[src/rtl/seg_scan_capture.sv]
// seg_scan_capture: reader/monitor for a multiplexed 4-digit 7-segment display bus.
// Follows the digit scan, waits for each strobe/pattern to settle, captures the
// segments and decodes them back to hex nibbles plus dp/blank/error flags.
// Optional feature macro: SEG_CHANGE_DETECT_EN adds the CHANGED output and a
// 28-bit shadow of the last completed frame.
module seg_scan_capture #(
  parameter bit          ACTIVE_LOW = 1'b1,
  parameter int unsigned SETTLE     = 4,
  parameter int unsigned TIMEOUT    = 4096
) (
  input  logic        CLK,
  input  logic        RST,
  input  logic [3:0]  DIG,
  input  logic [7:0]  SEG,
  output logic [15:0] HEX,
  output logic [3:0]  DP,
  output logic [3:0]  BLANK,
  output logic [3:0]  ERR,
  output logic        FRAME_VALID,
  output logic        FRAME_DONE,
  output logic        SCAN_ERR,
  output logic        STALE
`ifdef SEG_CHANGE_DETECT_EN
  ,
  output logic        CHANGED
`endif
);

  localparam int unsigned   TW       = $clog2(TIMEOUT + 1);
  localparam logic [TW-1:0] TMAX     = TW'(TIMEOUT);
  localparam logic [TW-1:0] TLAST    = TW'(TIMEOUT - 1);
  localparam logic [7:0]    SLAST    = 8'(SETTLE - 1);
  // Idle bus level, so the synchroniser does not fake a multi-strobe after reset
  localparam logic [3:0]    DIG_IDLE = {4{ACTIVE_LOW}};
  localparam logic [7:0]    SEG_IDLE = {8{ACTIVE_LOW}};

  typedef enum logic [1:0] {StIdle, StSettle, StCapture, StHold} state_t;

  // Returns {blank, err, nibble} for a gfedcba pattern
  function automatic logic [5:0] seg_decode(input logic [6:0] p);
    logic [5:0] r;
    r = 6'b0;
    case (p)
      7'h3F:   r[3:0] = 4'h0;
      7'h06:   r[3:0] = 4'h1;
      7'h5B:   r[3:0] = 4'h2;
      7'h4F:   r[3:0] = 4'h3;
      7'h66:   r[3:0] = 4'h4;
      7'h6D:   r[3:0] = 4'h5;
      7'h7D:   r[3:0] = 4'h6;
      7'h07:   r[3:0] = 4'h7;
      7'h7F:   r[3:0] = 4'h8;
      7'h6F:   r[3:0] = 4'h9;
      7'h77:   r[3:0] = 4'hA;
      7'h7C:   r[3:0] = 4'hB;
      7'h39:   r[3:0] = 4'hC;
      7'h5E:   r[3:0] = 4'hD;
      7'h79:   r[3:0] = 4'hE;
      7'h71:   r[3:0] = 4'hF;
      7'h00:   r[5]   = 1'b1;
      default: r[4]   = 1'b1;
    endcase
    return r;
  endfunction

  function automatic logic [2:0] pop4(input logic [3:0] v);
    return {2'b0, v[0]} + {2'b0, v[1]} + {2'b0, v[2]} + {2'b0, v[3]};
  endfunction

  logic [3:0]    dig_s1, dig_s2;
  logic [7:0]    seg_s1, seg_s2;
  logic [3:0]    dig_n;
  logic [7:0]    seg_n;
  logic [2:0]    dig_cnt;

  state_t        state_q;
  logic [3:0]    lat_dig_q;
  logic [7:0]    lat_seg_q;
  logic [7:0]    settle_q;
  logic [TW-1:0] tmo_q;
  logic [3:0]    seen_q;

  logic [1:0]    lat_idx;
  logic [5:0]    dec;
  logic [15:0]   hex_nx;
  logic [3:0]    dp_nx;
  logic [3:0]    blank_nx;
  logic [3:0]    err_nx;
  logic [3:0]    seen_nx;

`ifdef SEG_CHANGE_DETECT_EN
  logic [27:0]   shadow_q;
  logic          shadow_vld_q;
  logic [27:0]   frame_nx;
`endif

  // Two-flop synchroniser on the asynchronous display bus
  always_ff @(posedge CLK or posedge RST) begin
    if (RST) begin
      dig_s1 <= DIG_IDLE;
      dig_s2 <= DIG_IDLE;
      seg_s1 <= SEG_IDLE;
      seg_s2 <= SEG_IDLE;
    end else begin
      dig_s1 <= DIG;
      dig_s2 <= dig_s1;
      seg_s1 <= SEG;
      seg_s2 <= seg_s1;
    end
  end

  // Polarity normalisation to active-high
  always_comb begin
    dig_n   = dig_s2 ^ DIG_IDLE;
    seg_n   = seg_s2 ^ SEG_IDLE;
    dig_cnt = pop4(dig_n);
  end

  // Index of the latched one-hot strobe
  always_comb begin
    lat_idx = 2'd0;
    case (lat_dig_q)
      4'b0010: lat_idx = 2'd1;
      4'b0100: lat_idx = 2'd2;
      4'b1000: lat_idx = 2'd3;
      default: lat_idx = 2'd0;
    endcase
  end

  // Output values after writing the latched digit (used in CAPTURE)
  always_comb begin
    dec      = seg_decode(lat_seg_q[6:0]);
    hex_nx   = HEX;
    dp_nx    = DP;
    blank_nx = BLANK;
    err_nx   = ERR;
    hex_nx[{lat_idx, 2'b00} +: 4] = dec[3:0];
    dp_nx[lat_idx]    = lat_seg_q[7];
    blank_nx[lat_idx] = dec[5];
    err_nx[lat_idx]   = dec[4];
    seen_nx  = seen_q | lat_dig_q;
`ifdef SEG_CHANGE_DETECT_EN
    frame_nx = {hex_nx, dp_nx, blank_nx, err_nx};
`endif
  end

  // Scan FSM, frame tracking and timeout with registered outputs
  always_ff @(posedge CLK or posedge RST) begin
    if (RST) begin
      state_q      <= StIdle;
      lat_dig_q    <= 4'b0;
      lat_seg_q    <= 8'b0;
      settle_q     <= 8'b0;
      tmo_q        <= '0;
      seen_q       <= 4'b0;
      HEX          <= 16'b0;
      DP           <= 4'b0;
      BLANK        <= 4'b0;
      ERR          <= 4'b0;
      FRAME_VALID  <= 1'b0;
      FRAME_DONE   <= 1'b0;
      SCAN_ERR     <= 1'b0;
      STALE        <= 1'b0;
`ifdef SEG_CHANGE_DETECT_EN
      CHANGED      <= 1'b0;
      shadow_q     <= 28'b0;
      shadow_vld_q <= 1'b0;
`endif
    end else begin
      FRAME_DONE <= 1'b0;
`ifdef SEG_CHANGE_DETECT_EN
      CHANGED    <= 1'b0;
`endif
      case (state_q)
        StIdle: begin
          if (dig_cnt == 3'd1) begin
            state_q   <= StSettle;
            lat_dig_q <= dig_n;
            lat_seg_q <= seg_n;
            settle_q  <= 8'b0;
          end else if (dig_cnt > 3'd1) begin
            SCAN_ERR <= 1'b1;
          end
        end
        StSettle: begin
          if (dig_n != lat_dig_q || seg_n != lat_seg_q) begin
            // Any change restarts the settle window on the new value
            if (dig_cnt == 3'd1) begin
              lat_dig_q <= dig_n;
              lat_seg_q <= seg_n;
              settle_q  <= 8'b0;
            end else begin
              state_q <= StIdle;
            end
          end else if (settle_q == SLAST) begin
            state_q <= StCapture;
          end else begin
            settle_q <= settle_q + 8'd1;
          end
        end
        StCapture: begin
          HEX     <= hex_nx;
          DP      <= dp_nx;
          BLANK   <= blank_nx;
          ERR     <= err_nx;
          STALE   <= 1'b0;
          tmo_q   <= '0;
          state_q <= StHold;
          if (seen_nx == 4'hF) begin
            FRAME_DONE  <= 1'b1;
            FRAME_VALID <= 1'b1;
            seen_q      <= 4'b0;
`ifdef SEG_CHANGE_DETECT_EN
            CHANGED      <= !shadow_vld_q || (frame_nx != shadow_q);
            shadow_q     <= frame_nx;
            shadow_vld_q <= 1'b1;
`endif
          end else begin
            seen_q <= seen_nx;
          end
        end
        StHold: begin
          // Leave only once the strobe moves, so one strobe period captures once
          if (dig_n != lat_dig_q) begin
            state_q <= StIdle;
          end
        end
        default: state_q <= StIdle;
      endcase

      // Saturating timeout; CAPTURE never counts, so a capture beats expiry
      if (state_q != StCapture && tmo_q != TMAX) begin
        tmo_q <= tmo_q + TW'(1);
        if (tmo_q == TLAST) begin
          STALE       <= 1'b1;
          FRAME_VALID <= 1'b0;
          seen_q      <= 4'b0;
`ifdef SEG_CHANGE_DETECT_EN
          shadow_vld_q <= 1'b0;
`endif
        end
      end
    end
  end

endmodule
[config.mk]
export PLATFORM = asap7
export DESIGN_NAME = seg_scan_capture
export DESIGN_NICKNAME = d
export VERILOG_FILES = /design/src/rtl/seg_scan_capture.sv
export SDC_FILE = /design/constraint.sdc
export NUM_CORES = 1
export LEC_CHECK = 0
export CAP_MARGIN = 0
export CORE_UTILIZATION = 30
export CORNER = BC
export CTS_CLUSTER_SIZE = 10
export DETAILED_ROUTE_END_ITERATION = 16
export DONT_BUFFER_PORTS = 1
export HOLD_SLACK_MARGIN = 6.0
export PLACE_DENSITY_LB_ADDON = 0.3
export SYNTH_ARGS = -nofsm -noshare
export SYNTH_HDL_FRONTEND = slang
export SYNTH_SLANG_ARGS = --single-unit
export TNS_END_PERCENT = 5
[constraint.sdc]
# times in ps, capacitances in fF
create_clock -name CLK -period 270 [get_ports CLK]
set_input_delay 27 -clock CLK [delete_from_list [all_inputs] [get_ports CLK]]
set_output_delay 27 -clock CLK [all_outputs]
set_load 3 [all_outputs]
======== After elaboration in Yosys (flattened, before gate mapping) ========
Cells that the tools add are included.
word-level totals
  register bits ........................... 95
  input port bits ......................... 14
  output and inout bits ................... 32
  word-level logic and storage cells ...... 122
cells by class
  add/sub/neg operators ................... 6
  $lt $le $gt $ge ......................... 3
  eq/ne operators ......................... 36
  shifts and indexed selects .............. 2
  muxes and demuxes ....................... 41
  bitwise operators ....................... 4
  reduce and logical (&&, ||, !) cells .... 12
operators with widths
  kind                    count
  $eq 7x7->1 const B      12
  $pmux 4 s15             1
  $mux 8                  5
  $pmux 8 s2              2
  $mux 13                 2
  $mux 4                  6
  $reduce_or 17->1        1
  $bwmux 16               1
  $shift 4x6->16 const A  1
  $shiftx 4x6->16         1
  $eq 7x3->1 const B      2
  $eq 7x6->1 const B      2
  $add 13x1->13 const B   1
  $eq 13x12->1 const B    1
  $ne 13x13->1 const B    1
  $bwmux 4                3
  $mux 1                  12
  $mux 2                  5
  $ne 3x3->1 const B      3
  $add 8x1->8 const B     1
  $eq 4x4->1 const B      2
  $eq 8x2->1 const B      1
  $ne 2x2->1 const B      4
  $ne 8x8->1              1
  29 further kinds        33

======== Logic depth before layout (Yosys ltp) ========
  word-level depth ........................ 8
  depth in mapped cells ................... 8
  gate-level depth less buffers ........... 7

======== Least setup slack after synthesis ========
No wires, ideal clock.
  path type ............................... register to register
  start ................................... reg dig_s2[1]
  end ..................................... reg lat_dig_q[1]
  library setup time ...................... 14.7 ps
  data arrival time ....................... 229.0 ps
  required time ........................... 255.3 ps
  setup slack ............................. 26.4 ps
  stages on the path, launching flop included .. 9
  buffers on the path ..................... 1
  clock period less this slack ............ 243.6 ps
  cells stage by stage .................... DFFASRHQNx1 FAx1 XNOR2x2 AND2x2 NAND2x1 AO21x1 BUFx2 OR2x2 OA21x2
between the ends
  cells in the longest elaborated chain, start to end .. 8
  elaborated cells between the ends (all ways) .. 12
  those cells by class .................... add/sub: 3; eq/ne: 3; mux: 3; bitwise: 1; reduce/logical: 2
RTL lines
  item                    line      source
  start, declared         70        logic [3:0] dig_s1, dig_s2;
  start signal, assigned  106       dig_s2 <= dig_s1;
  $not 4->4 (no line) *   --
  $add 1x1->2             67        return {2'b0, v[0]} + {2'b0, v[1]} + {2'b0, v[2]} + {2'b0, v[3]};
  $add 2x1->3             67
  $add 3x1->3             67
  $eq 3x1->1              176, 188
  $mux 4                  176, 188
  $mux 4                  186       if (dig_n != lat_dig_q || seg_n != lat_seg_q) begin
  $pmux 4 s2              174       case (state_q)
  end signal, assigned    178       lat_dig_q <= dig_n;
  end signal, assigned    189       lat_dig_q <= dig_n;
  end, declared           77        logic [3:0] lat_dig_q;
Every way passes the cells marked *; elsewhere a longest branch is shown, timed or not. The select of a mux whose other input is x is not followed.
A chain may end at the register's enable or synchronous reset.

======== Final worst setup path ========
  start ................................... reg dig_s2[1]
  end ..................................... reg lat_seg_q[3]
between the ends
  cells in the longest elaborated chain, start to end .. 8
  elaborated cells between the ends (all ways) .. 12
  those cells by class .................... add/sub: 3; eq/ne: 3; mux: 3; bitwise: 1; reduce/logical: 2
RTL lines
  item                   line      source
  $not 4->4 (no line) *  --
  $add 1x1->2            67
  $add 2x1->3            67
  $add 3x1->3            67
  $eq 3x1->1             176, 188
  $mux 8 (2 in series)   --
  $pmux 8 s2             --
  end signal, assigned   179       lat_seg_q <= seg_n;
  end signal, assigned   190       lat_seg_q <= seg_n;
  end, declared          78        logic [7:0] lat_seg_q;
Marks and branches as above.

==> flow_summary.toml <==
[run_status]
status = "completed"

[route]
post-route-drc-count = 0
totalWireLength_um = 1230
drtAntennaViolNets = 0
vias_per_cell = 6.14
drtIter0Drc = 67
wire_per_inst_um = 1.72
drtPass1Iterations = 4
vias = 4396

[clocking]
cts_tree = "done"
clock_sinks = 95
cts.clk_slew.worst_paths_ps = 20
cts_buffers = 9
cts_max_level = 3
clockBufferDepth = 2
post-cts-setup-buffers = 0
root_buffer = "BUFx4"
clk_latency_ps = 50

[synth]
yosysTopAreaCellShare_pct = 53.4
ys_types = 34
netlist_top_cells_area = "DFFASRHQNx1 (53%), OA21x2 (6.7%), NAND2x1 (6.2%)"
synth_area_um2 = 67.4
netlist_instances = 446
yosysSeqAreaShare_pct = 53.4
yosysTopAreaCell = "DFFASRHQNx1"
async_reset_ff_share_pct = 100
synth_commonest_cells = "DFFASRHQNx1 (95), INVx1 (70), NAND2x1 (48)"
yosysWarnings = 1
ys_seq_elements = 95
dominantRegCellSynth = "DFFASRHQNx1"
synth.most_common_cell = "DFFASRHQNx1"
syn_avg_cell_area_um2 = 0.151

[timing]
slew_violations = 0
min_period_over_period_pct = 95.8
rsz0062_at_grt = "no"
fmax_mhz = 3870
fin_setup_tns_ps = 0
relSlewSlack_pct = 53.8
period_needed_ps = 259
finClkSkew_ps = 3.84
hold_viol_final = 0
tightest_slew_ps = 148
setup_slack_ps = 11.4
setup_viol = 0

[pwr]
switching_power_mw = 0.395
p_sw_share_pct = 35.8
total_power_mw = 1.10
p_leak_nw = 37.9
p_clk_share_pct = 30.2
p_per_area_mw_per_mm2 = 13700
intPower_mw = 0.708
peakVddDrop_v = 0.00411
pwr-share-comb_pct = 32.2
p_seq_share_pct = 37.7

[min_path]
hp-class = "primary input to flop"

[worst_setup_path]
cp.depth = 6
reg2reg_depth = 6
critical_path_class = "flop to flop"
crit_path_end_kind = "flop"
path_cells = "FAx1, XNOR2x2, AND2x2, AND3x1, BUFx3, OA21x2"
critPathSlowestCell = "FAx1"
critPathLaunch = "dig_s2[1]"
r2r_start = "dig_s2[1]"
r2r-end = "lat_seg_q[3]"
cp-start-kind = "flop"
path_buf_inv = 1
arrival_ps = 294
endpoint = "lat_seg_q[3]"
critPathMaxStageDelay_ps = 58
crit_family = "adder cells"
rrSetupSlack_ps = 11
cp_max_fo = 10
required_ps = 306

[cells_and_area]
area_growth_pct = 19.3
multi_input_area_um2 = 26.7
design_area_um2 = 80.5
seq_area_um2 = 36.0
n_fill_cell = 1040
diodes = 0
drive_gt1_share_pct = 29.7
final_nets = 616

[grt]
grt_max_degree = 38
overflow = 0
grt_pass1_wl_um = 2000
first_global_vias = 3992
track_usage_pct = 5.43

[floorplanning]
start_util_pct = 30.4
dieArea_um2 = 289
rows = 55
io_pins = 46
die-width_um = 17.0
die_y_um = 17.0
floorplan.core_area_um2 = 222

[job]
maxCapViolCount = 0

[placement]
place_hpwl_um = 869
post_dp_cell_area_um2 = 74.9
gp_congestion = 0.555
port_buffers = 0
pre_cts_slack_ps = 13.1
==> power groups by stage <==
stage / Clock (mW) / Combinational, mW / Sequential (mW)
5_1_grt: 0.355 / 0.372 / 0.417
4_1_cts: 0.341 / 0.354 / 0.415
6_report: 0.333 / 0.355 / 0.415
3_5_place_dp: 0 / 0.338 / 0.427
3_3_place_gp: 0 / 0.335 / 0.427
2_1_floorplan: 0 / 0.289 / 0.428
==> routing by layer <==
layer / routed length, um / vias to the layer above / global-route usage (%)
M7: 0 / - / 0
M3: 578 / 204 / 9.94
M2: 521 / 2489 / 13.4
M5: 29 / 0 / 1.62
M4: 104 / 25 / 1.94
M6: 0 / 0 / 0
M1: - / 1678 / -
==> worst reg2reg max path, stage delays in order, from the launching register on <==
cell and delay, ps:
DFFASRHQNx1 55, FAx1 59, XNOR2x2 29, AND2x2 19
AND3x1 37, BUFx3 27, OA21x2 20
==> kinds of logic (layout without fill, tap and decap cells) <==
kind of cell	Yosys count	after routing	share of synthesized area, %
AO/OA/AOI/OAI	83	83	13.4
XOR/XNOR	17	17	4.04
other	1	95	0.0649
AND/OR/NAND/NOR	158	158	21.8
flip-flops	95	95	53.4
buffers and inverters	91	157	6.96
adder cells (fa/ha/maj)	1	1	0.303
==> state kept, by name (all words and copies together), names as in the netlist <==
name / cells
HEX: 16
SCAN_ERR: 1
dig_s2: 4
tmo_q: 13
lat_seg_q: 8
FRAME_DONE: 1
seen_q: 4
lat_dig_q: 4
state_q: 2
STALE: 1
FRAME_VALID: 1
BLANK: 4
DP: 4
ERR: 4
seg_s2: 8
dig_s1: 4
seg_s1: 8
settle_q: 8
==> cell type report <==
cell class	instances	area share [%]
Sequential cell	95	44.7
Multi-Input combinational cell	259	33.2
Timing Repair Buffer	71	6.79
Tie cell	95	5.16
Tap cell	110	3.98
Inverter	70	3.82
Clock buffer	13	1.96
Clock inverter	3	0.362
==> per-stage QoR <==
stage	instances	utilization, %	hold slack, ps
6_report	716	36.2	9.90
5_1_grt	716	36.2	6.30
4_1_cts	715	36.2	7.21
3_5_place_dp	649	33.7	17.1
3_3_place_gp	649	33.7	17.1
2_1_floorplan	540	-	17.0
==> timing repair <==
action,4_1_cts,5_1_grt
setup endpoints to repair,0,8
hold endpoints to repair,15,1
hold buffers,50,1
resized for setup,0,1
==> how the worst min path moves through the flow <==
stage,from,to,slack (ps),cells after the start
finish,SEG[4],seg_s1[4],10,4
global route,DIG[2],dig_s1[2],6,4
CTS,SEG[6],seg_s1[6],7,4
detailed placement,SEG[6],seg_s1[6],17,0
global placement,SEG[2],seg_s1[2],17,0
floorplan,DIG[0],dig_s1[0],17,0
==> layout by cell type, fill, tap and decap left out, drive strengths merged, types with 3 or more instances in the layout <==
cell type	n
AND2	10
AND3	21
AND4	12
AO21	16
AO221	3
AOI21	3
AOI22	3
BUF	84
DFFASRHQN	95
INV	73
NAND2	49
NOR2	14
OA21	44
OAI21	5
OAI22	3
OR2	15
OR3	14
OR4	10
OR5	9
TIEHI	95
XNOR2	14
XOR2	3
No activity file was read; power rests on OpenSTA's default activity.
